[config.mk]
export PLATFORM = ihp-sg13g2
export DESIGN_NAME = handshake_rr_arbiter
export DESIGN_NICKNAME = d
export VERILOG_FILES = /design/src/rtl/handshake_rr_arbiter.sv
export SDC_FILE = /design/constraint.sdc
export NUM_CORES = 1
export LEC_CHECK = 0
export ABC_AREA = 1
export BUFFER_PORTS_ARGS = -buffer_cell sg13g2_buf_2
export CORE_ASPECT_RATIO = 1.75
export CORE_MARGIN = 20
export CORE_UTILIZATION = 52
export CTS_CLUSTER_SIZE = 4
export DETAILED_ROUTE_END_ITERATION = 6
export HOLD_SLACK_MARGIN = 0.1
export PLACE_DENSITY = 0.86
export SYNTH_ARGS = -nofsm -noshare
export SYNTH_HDL_FRONTEND = slang
export SYNTH_SLANG_ARGS = --single-unit
[constraint.sdc]
create_clock -name clk_i -period 4.6 [get_ports clk_i]
set_clock_uncertainty 0.1 [all_clocks]
set_input_delay 1.38 -clock clk_i [delete_from_list [all_inputs] [get_ports clk_i]]
set_output_delay 1.38 -clock clk_i [all_outputs]
set_load 0.02 [all_outputs]
[src/rtl/handshake_rr_arbiter.sv]
// handshake_rr_arbiter: packet-locked round-robin arbiter feeding a one-deep registered output slice
module handshake_rr_arbiter #(
  parameter int DATA_WIDTH = 64,
  parameter int NUM_REQ = 4,
  localparam int ID_W = ($clog2(NUM_REQ) > 1) ? $clog2(NUM_REQ) : 1
) (
  input  logic                          clk_i,
  input  logic                          rst_ni,
  input  logic [NUM_REQ*DATA_WIDTH-1:0] req_data_i,
  input  logic [NUM_REQ-1:0]            req_valid_i,
  input  logic [NUM_REQ-1:0]            req_last_i,
  output logic [NUM_REQ-1:0]            req_ready_o,
  output logic [DATA_WIDTH-1:0]         data_o,
  output logic                          last_o,
  output logic [ID_W-1:0]               id_o,
  output logic                          valid_o,
  input  logic                          ready_i
);
  typedef enum logic {IDLE, LOCK} state_t;
  state_t state, state_nx;
  logic [ID_W-1:0] rr_ptr, rr_ptr_nx, lock_id, lock_id_nx, win;
  logic [ID_W:0] idx;
  logic win_ok, out_ready, xfer, win_last;
  always_comb begin
    win = lock_id;
    win_ok = req_valid_i[lock_id];
    idx = '0;
    if (state == IDLE) begin
      win_ok = 1'b0;
      for (int i = NUM_REQ - 1; i >= 0; i--) begin
        idx = {1'b0, rr_ptr} + (ID_W+1)'(i);
        idx = (idx >= (ID_W+1)'(NUM_REQ)) ? idx - (ID_W+1)'(NUM_REQ) : idx;
        if (req_valid_i[idx[ID_W-1:0]]) begin
          win = idx[ID_W-1:0];
          win_ok = 1'b1;
        end
      end
    end
  end
  assign out_ready = !valid_o | ready_i;
  assign xfer = out_ready & win_ok;
  assign win_last = req_last_i[win];
  assign req_ready_o = xfer ? NUM_REQ'(1) << win : '0;
  always_comb begin
    state_nx = state;
    rr_ptr_nx = rr_ptr;
    lock_id_nx = lock_id;
    if (xfer && state == IDLE && !win_last) begin
      state_nx = LOCK;
      lock_id_nx = win;
    end
    if (xfer && win_last) begin
      state_nx = IDLE;
      rr_ptr_nx = (win == ID_W'(NUM_REQ - 1)) ? '0 : win + 1'b1;
    end
  end
  always_ff @(posedge clk_i or negedge rst_ni) begin
    if (!rst_ni) begin
      state <= IDLE;
      rr_ptr <= '0;
      lock_id <= '0;
    end else begin
      state <= state_nx;
      rr_ptr <= rr_ptr_nx;
      lock_id <= lock_id_nx;
    end
  end
  always_ff @(posedge clk_i or negedge rst_ni) begin
    if (!rst_ni) begin
      valid_o <= 1'b0;
      data_o <= '0;
      last_o <= 1'b0;
      id_o <= '0;
    end else if (out_ready) begin
      valid_o <= xfer;
      if (xfer) begin
        data_o <= req_data_i[win*DATA_WIDTH +: DATA_WIDTH];
        last_o <= win_last;
        id_o <= win;
      end
    end
  end
endmodule

Word level (Yosys, flattened, before mapping)
Cells that the tools add are included. Widths: inputs -> output; s select.

Register bits after elaboration: 73. Bits in latches: 0. Memory bits (writable): 0. Memory bits (read-only): 0. Input port bits: 267. Output and inout port bits: 72. Word-level logic and storage cells: 68. Memories kept: 0.

Add/sub/neg operators: 8. $mul: 0. Div/mod/pow operators: 0. $lt $le $gt $ge: 10. Equality and inequality tests: 1. Shift operators: 2. Muxes and demuxes: 30. Bitwise logic cells: 3. Reductions and logical operators: 7.

Operators with widths (count): $shiftx 256x9->64 (1); $mux 2 (10); $lt 2x3->1 const B (6); $mux 1 (13); $bmux 1 s2 (6); $ge 3x3->1 const B (3); $sub 2x1->2 const B (4); $add 2x2->3 const B (2); $mux 4 (1); $shl 1x2->4 const A (1); $add 2x1->3 const B (1); $ge 2x3->1 const B (1); $logic_and 1x1->1 (3); $add 2x1->2 const B (1); $eq 2x2->1 const B (1); $logic_not 1->1 (2); $reduce_and 2->1 (1); $reduce_bool 2->1 (1); $and 1x1->1 (1); $not 1->1 (1); $or 1x1->1 (1).

Longest topological paths before layout
Gate-level depths: netlist of the first run.

Word-level depth: 16. Depth in mapped cells: 18. Depth with buffers taken out: 17.

Worst setup path before layout of the first run
No wires, ideal clock.

Path type: input port to output port. Start point: input port req_valid_i[3]. End point: output port req_ready_o[1]. Arrival time: 2.302 ns. Data required time: 3.120 ns. Setup slack: 0.818 ns. Stages: 14. Buffers on the path: 2. Path through: inv_1 -> nand2_1 -> nand2_1 -> nor2_2 -> nor2_2 -> nand2_1 -> nand3_1 -> nand2_1 -> nand2_2 -> nand2_2 -> nand2_2 -> buf_8 -> buf_4 -> nor2_1.

Cells in the longest elaborated chain, start to end: 9. Elaborated cells between the ends (all ways): 23. Classes of those cells: shift (1); mux (21); bitwise (1).

RTL lines: start: declaration (RTL line 10) `input logic [NUM_REQ-1:0] req_valid_i,`; $bmux 1 s2 (RTL line 33) `if (req_valid_i[idx[ID_W-1:0]]) begin`; $mux 1 (not written as such) (RTL line 33); $mux 2 / $mux 1 (equally long branches) (4 in a row) (RTL line 33); $mux 2 / $mux 1 (equally long branches) (RTL line 28) `if (state == IDLE) begin`; $shl 1x2->4 / $and 1x1->1 (equally long branches) (RTL line 43, 41); $mux 4 (*) (RTL line 43) `assign req_ready_o = xfer ? NUM_REQ'(1) << win : '0;`; end: declaration (RTL line 12) `output logic [NUM_REQ-1:0] req_ready_o,`.

Mark *: on every way between the ends. The rest lies on a longest branch, timed or not. The select of a mux whose other input is x is not followed.

Worst setup path after layout of the first run
Start point: input port req_valid_i[2]. End point: output port req_ready_o[2].

The elaborated chain is that of the path after synthesis.

==> flow_metrics.tcl, run 1 <==
set metrics [dict create \
    tns_ps 0 \
    drv_fanout 1 \
    pre_cts_ws_ps 627 \
    drv_slew 0 \
    max_freq_mhz 248 \
    violations "max-fanout violations" \
    numClockSinks 73 \
    cpMostUsedCell "nand2_1" \
    hold_depth 2 \
    avgRoutedWirePerCell_um 27.4 \
    worst-setup-path-type "primary input to output port" \
    grt.total_usage_pct 12.8 \
    ys_seq_area_share_pct 34.9 \
    multi_input_area_sq_um 5340 \
    first_global_vias 6047 \
    first_iter_violations 316 \
    grt_start_max_net_pins 17 \
    rows 48 \
    post-cts-setup-buffers 0 \
    n_fill_cell 976 \
    dr_total_vias 6225 \
    start_util_pct 53.4 \
    syn-mean-instance-area_sq_um 13.7 \
    layout.cells.non_filler 1131 \
    min_to "data_o[40]$_DFFE_PN0P_" \
    r2r_setup_slack_ps 1880 \
    r2r_cells 18 \
    post_cts_resized 0 \
    grt_overflow 0 \
    cpPeakStageDelay_ps 220 \
    worstReg2RegEnd "data_o[54]$_DFFE_PN0P_" \
    power_frac_seq_pct 30.9 \
    stdcell_area_sq_um 13600 \
    drtPass1Iterations 5 \
    period_share_pct 87.6 \
    syn_inst 746 \
    hold_viol_final 0 \
    top_level_ports 339 \
    worstPathMaxFanout 8 \
    max-slew-margin-rel_pct 89.1 \
    dp.cells 1107 \
    vdd_drop_max_v 0.00581 \
    io_buffers 338 \
    p_total_w 0.00471 \
    final_layout_size_suffix_gt1_share_pct 44.9 \
    clk_path_buf_depth 2 \
    routed_wl_mm 31.0 \
    tightest_slew_ps 274 \
    hp-start "data_o[40]$_DFFE_PN0P_" \
    min_path_type "flop to flop" \
    crit_path_start_kind "primary input" \
    grt_pass1_wl_mm 45.6 \
    core-area_sq_um 19200 \
    worst-path-buf-inv 3 \
    maxCapViolCount 0 \
    nNetsFinal 1393 \
    outcome "finished, violations left" \
    rr_startpoint "rr_ptr[0]$_DFFE_PN0P_" \
    worstPathArrival_ps 2550 \
    ys_types 28 \
    path_delay_family "simple AND/OR/NAND/NOR gates" \
    antennaDiodeCount 0 \
    die_x_um 146 \
    clockRootBuffer "buf_8" \
    cts_tree "done" \
    switching_share_pct 40.8 \
    clockPowerShare_pct 15.8 \
    placed_area_sq_um 12800 \
    die_area_sq_um 33000 \
    power.internal_w 0.00279 \
    yosys_warnings 1 \
    regArea_sq_um 3580 \
    p_comb_share_pct 53.3 \
    critical_path_required_ps 3120 \
    die_y_um 226 \
    vias_per_cell 5.50 \
    crit_chain "buf_2 -> nor2_2 -> nor2_2 -> nor3_1 -> nand2_1 -> o21ai_1 -> o21ai_1 -> nand2_1 -> inv_1 -> nand2_1 -> nor2_1 -> buf_2" \
    powerDensity_nw_per_um2 346 \
    antenna_found_initial 0 \
    synth_area_sq_um 10200 \
    rsz0062_at_grt "false" \
    slowest_stage "nand2_1" \
    antenna_left 0 \
    synthToLayoutAreaGrowth_pct 33.0 \
    place_hpwl_mm 26.4 \
    taps 0 \
    setup_viol 0 \
    clk_latency_ps 290 \
    cts_buffers 17 \
    p_sw_w 0.00192 \
    h-tree-depth 4 \
    gp_congestion 0.646 \
    synth_seq_cells 73 \
    ctsHoldBuffers 0 \
    layout_setup_ws_ps 568 \
    drc 0 \
    end_kind "output port" \
    p_leak_nw 444 \
    clkTransAtPathRegs_ps 30 \
    post-route-min-period_ps 4030 \
    syn-num-nets 1013 \
]
==> tightest hold or removal path: stages (launching register included) <==
cell and delay (ps):
dfrbpq_1 170, inv_1 30, a21oi_1 50
==> power groups by stage <==
stage	clock [W]	sequential [W]	combinational (W)
finish	0.000743	0.00145	0.00251
global route	0.000778	0.00148	0.00276
CTS	0.000750	0.00146	0.00251
detailed placement	0	0.00146	0.00249
global placement	0	0.00145	0.00244
floorplan	0	0.00160	0.00192
==> flip-flops by register name, summed over array words and instances, names as in the netlist <==
signal	flops
state	1
data_o	64
id_o	2
valid_o	1
last_o	1
lock_id	2
rr_ptr	2
==> through the flow <==
stage	hold WS, ps	util (%)
3_3_place_gp	174	67.0
3_5_place_dp	178	67.0
4_1_cts	187	71.1
6_report	186	71.1
2_1_floorplan	198	-
5_1_grt	200	71.1
==> cell usage in the layout (no fill, tap or decap), types with 11 or more instances in the layout <==
cell	instances
and3_1	18
inv_1	65
nand2_1	158
nor2b_1	48
buf_1	65
buf_2	340
nand2_2	71
dfrbpq_1	73
buf_16	16
nor2_1	54
nor2_2	11
o21ai_1	25
a21oi_2	60
a21oi_1	73
nand3_1	37
==> layer usage <==
| metal | up-vias | wire, um | track usage (%) |
|---|---|---|---|
| Metal4 | 4 | 1570 | 0.570 |
| Metal2 | 2804 | 15600 | 32.4 |
| Metal5 | - | 72 | 0 |
| Metal3 | 212 | 13800 | 19.6 |
| Metal1 | 3205 | - | - |
==> Yosys cell counts, drive strengths merged <==
cell type    number  share of area, %
a21oi           133                15
and3             18               2.2
buf              42               9.1
dfrbpq           73                35
dlygate4sd2       2              0.28
inv              62               3.5
nand2           229                19
nand2b            2              0.18
nand3            37               3.3
nand4             1              0.11
nor2             65               5.0
nor2b            51               4.6
nor3              4              0.50
o21ai            25               2.2
xnor2             1              0.14
xor2              1              0.14
==> layout make-up <==
type / count / share of cell area, %
multi-input combinational: 567 / 39.2
sequential: 73 / 26.3
timing repair buffer: 405 / 26.1
clock buffer: 17 / 5.50
inverter: 62 / 2.66
clock inverter: 7 / 0.280
==> worst max path at each step <==
| stage | startpoint | to | slack (ps) | depth (start not counted) |
|---|---|---|---|---|
| after floorplan | req_valid_i[3] | req_ready_o[1] | 820 | 14 |
| after global placement | req_valid_i[2] | req_ready_o[3] | 680 | 12 |
| after detailed placement | req_valid_i[2] | req_ready_o[2] | 630 | 12 |
| after CTS | req_valid_i[2] | req_ready_o[2] | 570 | 12 |
| after global routing | req_valid_i[2] | req_ready_o[2] | 420 | 12 |
| final | req_valid_i[2] | req_ready_o[2] | 570 | 12 |
==> cells by family (layout without fill, tap and decap cells) <==
family / after synthesis / count (layout) / synth area share, %
buffers and inverters: 106 / 491 / 13.0
xor gates and xnor gates: 2 / 2 / 0.283
DFF: 73 / 73 / 34.9
AOI/OAI and AO/OA: 158 / 158 / 17.2
and+or+nand+nor: 407 / 407 / 34.7
Note: power is estimated with default switching activity, not from simulation.
==> inputs of run 2 (changes only) <==
--- a/constraint.sdc
+++ b/constraint.sdc
@@ -4,2 +4,2 @@
 set_output_delay 1.38 -clock clk_i [all_outputs]
-set_load 0.02 [all_outputs]
+set_load 0.1 [all_outputs]
==> flow_metrics.tcl, run 2 (synthesized netlist as in run 1, its figures left out) <==
set metrics [dict create \
    outcome "finished, violations left" \
    violations "max-fanout violations" \
    h-tree-depth 4 \
    final_layout_size_suffix_gt1_share_pct 44.4 \
    nNetsFinal 1401 \
    avgRoutedWirePerCell_um 27.0 \
    antennaDiodeCount 0 \
    top_register "data_o" \
    cts_buffers 17 \
    core-area_sq_um 19200 \
    grt_pass1_wl_mm 45.1 \
    place_hpwl_mm 26.2 \
    cts_tree "done" \
    antenna_found_initial 0 \
    p_total_w 0.00562 \
    end_kind "output port" \
    drv_slew 0 \
    final_util_pct 71.8 \
    post-route-min-period_ps 4180 \
    wl_metal2_mm 15.8 \
    first_global_vias 6061 \
    clkTransAtPathRegs_ps 30 \
    period_share_pct 90.8 \
    p_comb_share_pct 61.0 \
    die_x_um 146 \
    power_frac_seq_pct 25.8 \
    drtPass1Iterations 4 \
    clockPowerShare_pct 13.2 \
    worstPathMaxFanout 8 \
    synthToLayoutAreaGrowth_pct 34.2 \
    critical_path_required_ps 3120 \
    numClockSinks 73 \
    start_util_pct 53.4 \
    gp_congestion 0.652 \
    max_freq_mhz 239 \
    drc 0 \
    most-common-layout-cells "336 x buf_2, 158 x nand2_1, 75 x buf_1" \
    grt_overflow 0 \
    io_buffers 338 \
    dr_total_vias 6194 \
    post_cts_resized 0 \
    powerDensity_nw_per_um2 409 \
    crit_path_start_kind "primary input" \
    die_y_um 226 \
    drv_fanout 1 \
    layout_commonest_cell "buf_2" \
    dp.cells 1115 \
    die_area_sq_um 33000 \
    placed_area_sq_um 13000 \
    clockRootBuffer "buf_8" \
    rows 48 \
    vias_per_cell 5.44 \
    clk_path_buf_depth 2 \
    n_fill_cell 965 \
    wl_metal3_mm 13.8 \
    post-cts-setup-buffers 0 \
    ctsHoldBuffers 0 \
    wl_metal4_mm 1.11 \
    first_iter_violations 366 \
    layout.cells.non_filler 1139 \
    min_path_type "flop to flop" \
    taps 0 \
    routed_wl_mm 30.8 \
    top_level_ports 339 \
    antenna_left 0 \
    maxCapViolCount 0 \
    largest_reg_flops 64 \
    grt_start_max_net_pins 17 \
    vdd_drop_max_v 0.00766 \
    stdcell_area_sq_um 13700 \
    clk_latency_ps 300 \
    tns_ps 0 \
    worst-setup-path-type "primary input to output port" \
    rsz0062_at_grt "false" \
    max-slew-margin-rel_pct 89.3 \
    p_leak_nw 439 \
    hold_viol_final 0 \
    grt.total_usage_pct 12.6 \
    p_sw_w 0.00279 \
    setup_viol 0 \
    worstPathArrival_ps 2700 \
    switching_share_pct 49.7 \
    power.internal_w 0.00282 \
    tightest_slew_ps 268 \
]
## run 2: cell count changes in the layout (fill, tap and decap cells not counted)
cell,change
buf_16,+2
buf_2,-4
buf_1,+10
## run 2: path summary, 6_finish.rpt
| path | from | end | slack [ps] | cells past startpoint |
|---|---|---|---|---|
| setup / recovery | req_valid_i[2] | req_ready_o[2] | 420 | 12 |
| hold / removal | data_o[32]$_DFFE_PN0P_ | data_o[32]$_DFFE_PN0P_ | 190 | 2 |
| setup reg to reg | rr_ptr[0]$_DFFE_PN0P_ | data_o[1]$_DFFE_PN0P_ | 2010 | 20 |
| hold reg to reg | data_o[32]$_DFFE_PN0P_ | data_o[32]$_DFFE_PN0P_ | 190 | 2 |
| max in group asynchronous | rst_ni | data_o[62]$_DFFE_PN0P_ | 2300 | 5 |
| min in group asynchronous | rst_ni | data_o[28]$_DFFE_PN0P_ | 1190 | 1 |
## run 2: final cells by class
class,instances,area [sq um],area share [%]
clock buffers,17,749,5.45
clock inverters,7,38.1,0.277
inverters,62,363,2.64
multi-input cells,567,5340,38.8
flip-flops and latches,73,3580,26.0
repair buffers,413,3680,26.8
## run 2: metrics by stage
step           hold slack, ps  worst slack [ps]
2_1_floorplan             198               357
3_3_place_gp              175               508
3_5_place_dp              180               422
4_1_cts                   189               416
5_1_grt                   205               312
6_report                  189               423
## run 2: power by group through the flow
| stage | clock network, W | logic (W) | registers, W |
|---|---|---|---|
| floorplan | 0 | 0.00197 | 0.00243 |
| global placement | 0 | 0.00336 | 0.00145 |
| detailed placement | 0 | 0.00340 | 0.00146 |
| CTS | 0.000750 | 0.00343 | 0.00145 |
| global route | 0.000776 | 0.00369 | 0.00147 |
| finish | 0.000740 | 0.00343 | 0.00145 |
## run 2: critical path, cell delays in order
cell     delay [ps]
buf_2            80
nor2_2           50
nor2_2          110
nor3_1           70
nand2_1          40
o21ai_1          50
o21ai_1          70
nand2_1         190
inv_1           200
nand2_1         140
nor2_1          180
buf_16          140
## run 2: per-layer routing
layer,track usage (%),share of wire (%),vias to the layer above
Metal2,32.7,51,2784
Metal5,0,0,-
Metal1,-,-,3220
Metal4,0.139,3.6,0
Metal3,19.1,45,190
==> inputs of run 3 (changes only) <==
CORE_UTILIZATION = 53   (was 52)
CTS_BUF_LIST = sg13g2_buf_4   (was default)
PLACE_DENSITY = 0.87   (was 0.86)
==> flow_metrics.tcl, run 3 (synthesized netlist as in run 1, its figures left out) <==
set metrics [dict create \
    antennaDiodeCount 0 \
    die_area_sq_um 32500 \
    regArea_sq_um 3580 \
    h-tree-depth 4 \
    die_y_um 224 \
    grt.total_usage_pct 12.5 \
    io_buffers 338 \
    p_sw_w 0.00271 \
    largest_reg_flops 64 \
    rsz0062_at_grt "false" \
    drc 0 \
    worstReg2RegEnd "data_o[15]$_DFFE_PN0P_" \
    worstPathArrival_ps 2640 \
    top_level_ports 339 \
    rows 47 \
    critical_path_required_ps 3120 \
    drv_slew 0 \
    max-slew-margin-rel_pct 90.1 \
    tns_ps 0 \
    end_kind "output port" \
    final_layout_size_suffix_gt1_share_pct 44.6 \
    crit_chain "buf_2 -> nor2_2 -> nor2_2 -> nor3_1 -> nand2_1 -> o21ai_1 -> o21ai_1 -> nand2_1 -> inv_1 -> nand2_1 -> nor2_1 -> buf_16" \
    first_global_vias 5832 \
    period_share_pct 89.6 \
    numClockSinks 73 \
    antenna_left 0 \
    post-cts-setup-buffers 0 \
    vias_per_cell 5.45 \
    min_to "data_o[7]$_DFFE_PN0P_" \
    clk_path_buf_depth 2 \
    max_freq_mhz 243 \
    power.internal_w 0.00243 \
    grt_pass1_wl_mm 44.2 \
    cpMostUsedCell "nand2_1" \
    setup_viol 0 \
    cts_tree "done" \
    ctsHoldBuffers 0 \
    synthToLayoutAreaGrowth_pct 29.3 \
    maxCapViolCount 0 \
    layout_commonest_cell "buf_2" \
    tightest_slew_ps 247 \
    drv_fanout 1 \
    die_x_um 145 \
    cts_buffers 17 \
    routed_wl_mm 30.2 \
    switching_share_pct 52.7 \
    hold_depth 2 \
    worstPathMaxFanout 7 \
    nNetsFinal 1400 \
    antenna_found_initial 0 \
    core-area_sq_um 18600 \
    crit_path_start_kind "primary input" \
    n_fill_cell 988 \
    clkTransAtPathRegs_ps 40 \
    hold_viol_final 0 \
    most-common-layout-cells "337 x buf_2, 158 x nand2_1, 73 x a21oi_1, 73 x dfrbpq_1, 73 x buf_1" \
    start_util_pct 55.1 \
    powerDensity_nw_per_um2 389 \
    vdd_drop_max_v 0.00744 \
    clk_latency_ps 290 \
    avgRoutedWirePerCell_um 26.5 \
    rr_startpoint "rr_ptr[0]$_DFFE_PN0P_" \
    multi_input_area_sq_um 5340 \
    stdcell_area_sq_um 13200 \
    p_comb_share_pct 66.3 \
    min_path_type "flop to flop" \
    grt_start_max_net_pins 17 \
    taps 0 \
    post-route-min-period_ps 4120 \
    drtPass1Iterations 5 \
    dr_total_vias 6206 \
    hp-start "data_o[7]$_DFFE_PN0P_" \
    cpPeakStageDelay_ps 180 \
    r2r_cells 18 \
    top_register "data_o" \
    first_iter_violations 382 \
    clockPowerShare_pct 5.6 \
    grt_overflow 0 \
    outcome "finished, violations left" \
    post_cts_resized 0 \
    clockRootBuffer "buf_4" \
    gp_congestion 0.668 \
    violations "max-fanout violations" \
    worst-setup-path-type "primary input to output port" \
    power_frac_seq_pct 28.1 \
    p_leak_nw 411 \
    r2r_setup_slack_ps 2080 \
    placed_area_sq_um 13000 \
    slowest_stage "inv_1" \
    place_hpwl_mm 26.2 \
]
## run 3: cell types whose count changed in the layout (fill, tap and decap cells not counted)
cell    before  now
buf_16      18    2
buf_8        1    0
buf_2      336  337
buf_4        0   17
buf_1       75   73
## run 3: worst max path at each step
stage	start	endpoint	slack [ps]	cells past startpoint
final	req_valid_i[2]	req_ready_o[2]	480	12
after global placement	req_valid_i[2]	req_ready_o[2]	550	12
after detailed placement	req_valid_i[2]	req_ready_o[2]	500	12
after CTS	req_valid_i[2]	req_ready_o[2]	500	12
after global routing	req_valid_i[2]	req_ready_o[2]	350	12
after floorplan	req_valid_i[3]	req_ready_o[1]	360	14
## run 3: final cells by class
| type | count | area share (%) |
|---|---|---|
| inverters | 62 | 2.74 |
| flip-flops and latches | 73 | 27.0 |
| clock buffers | 17 | 1.86 |
| repair buffers | 412 | 27.8 |
| multi-input cells | 567 | 40.3 |
| clock inverters | 7 | 0.288 |
## run 3: through the flow
step / hold WS, ps / setup slack, ps / cells / util [%] / total power (W)
after CTS: 190 / 496 / 1138 / 71.2 / 0.00515
after detailed placement: 177 / 500 / 1114 / 69.7 / 0.00486
after floorplan: 198 / 357 / 746 / - / 0.00440
after global routing: 208 / 352 / 1138 / 71.2 / 0.00547
after global placement: 175 / 548 / 1114 / 69.7 / 0.00480
final: 190 / 478 / 1138 / 71.2 / 0.00515
## run 3: routing by layer
layer   GRT usage, %  share of wire [%]  wire length (um)  up-vias
Metal5             0                  0                 0        -
Metal4         0.506                5.2              1580        0
Metal3          19.5                 46             13900      246
Metal2          31.5                 49             14800     2746
Metal1             -                  -                 -     3214
## run 3: worst max-delay path, delay by kind of cell
family,cells,cell delay [ps]
AOI/OAI and AO/OA,2,120
buffers and inverters,3,400
and+or+nand+nor,7,760
## run 3: power by group through the flow
stage / registers [W] / clock network, W / logic [W]
finish: 0.00145 / 0.000287 / 0.00341
global route: 0.00147 / 0.000319 / 0.00368
CTS: 0.00145 / 0.000293 / 0.00341
detailed placement: 0.00146 / 0 / 0.00341
global placement: 0.00145 / 0 / 0.00336
floorplan: 0.00243 / 0 / 0.00197
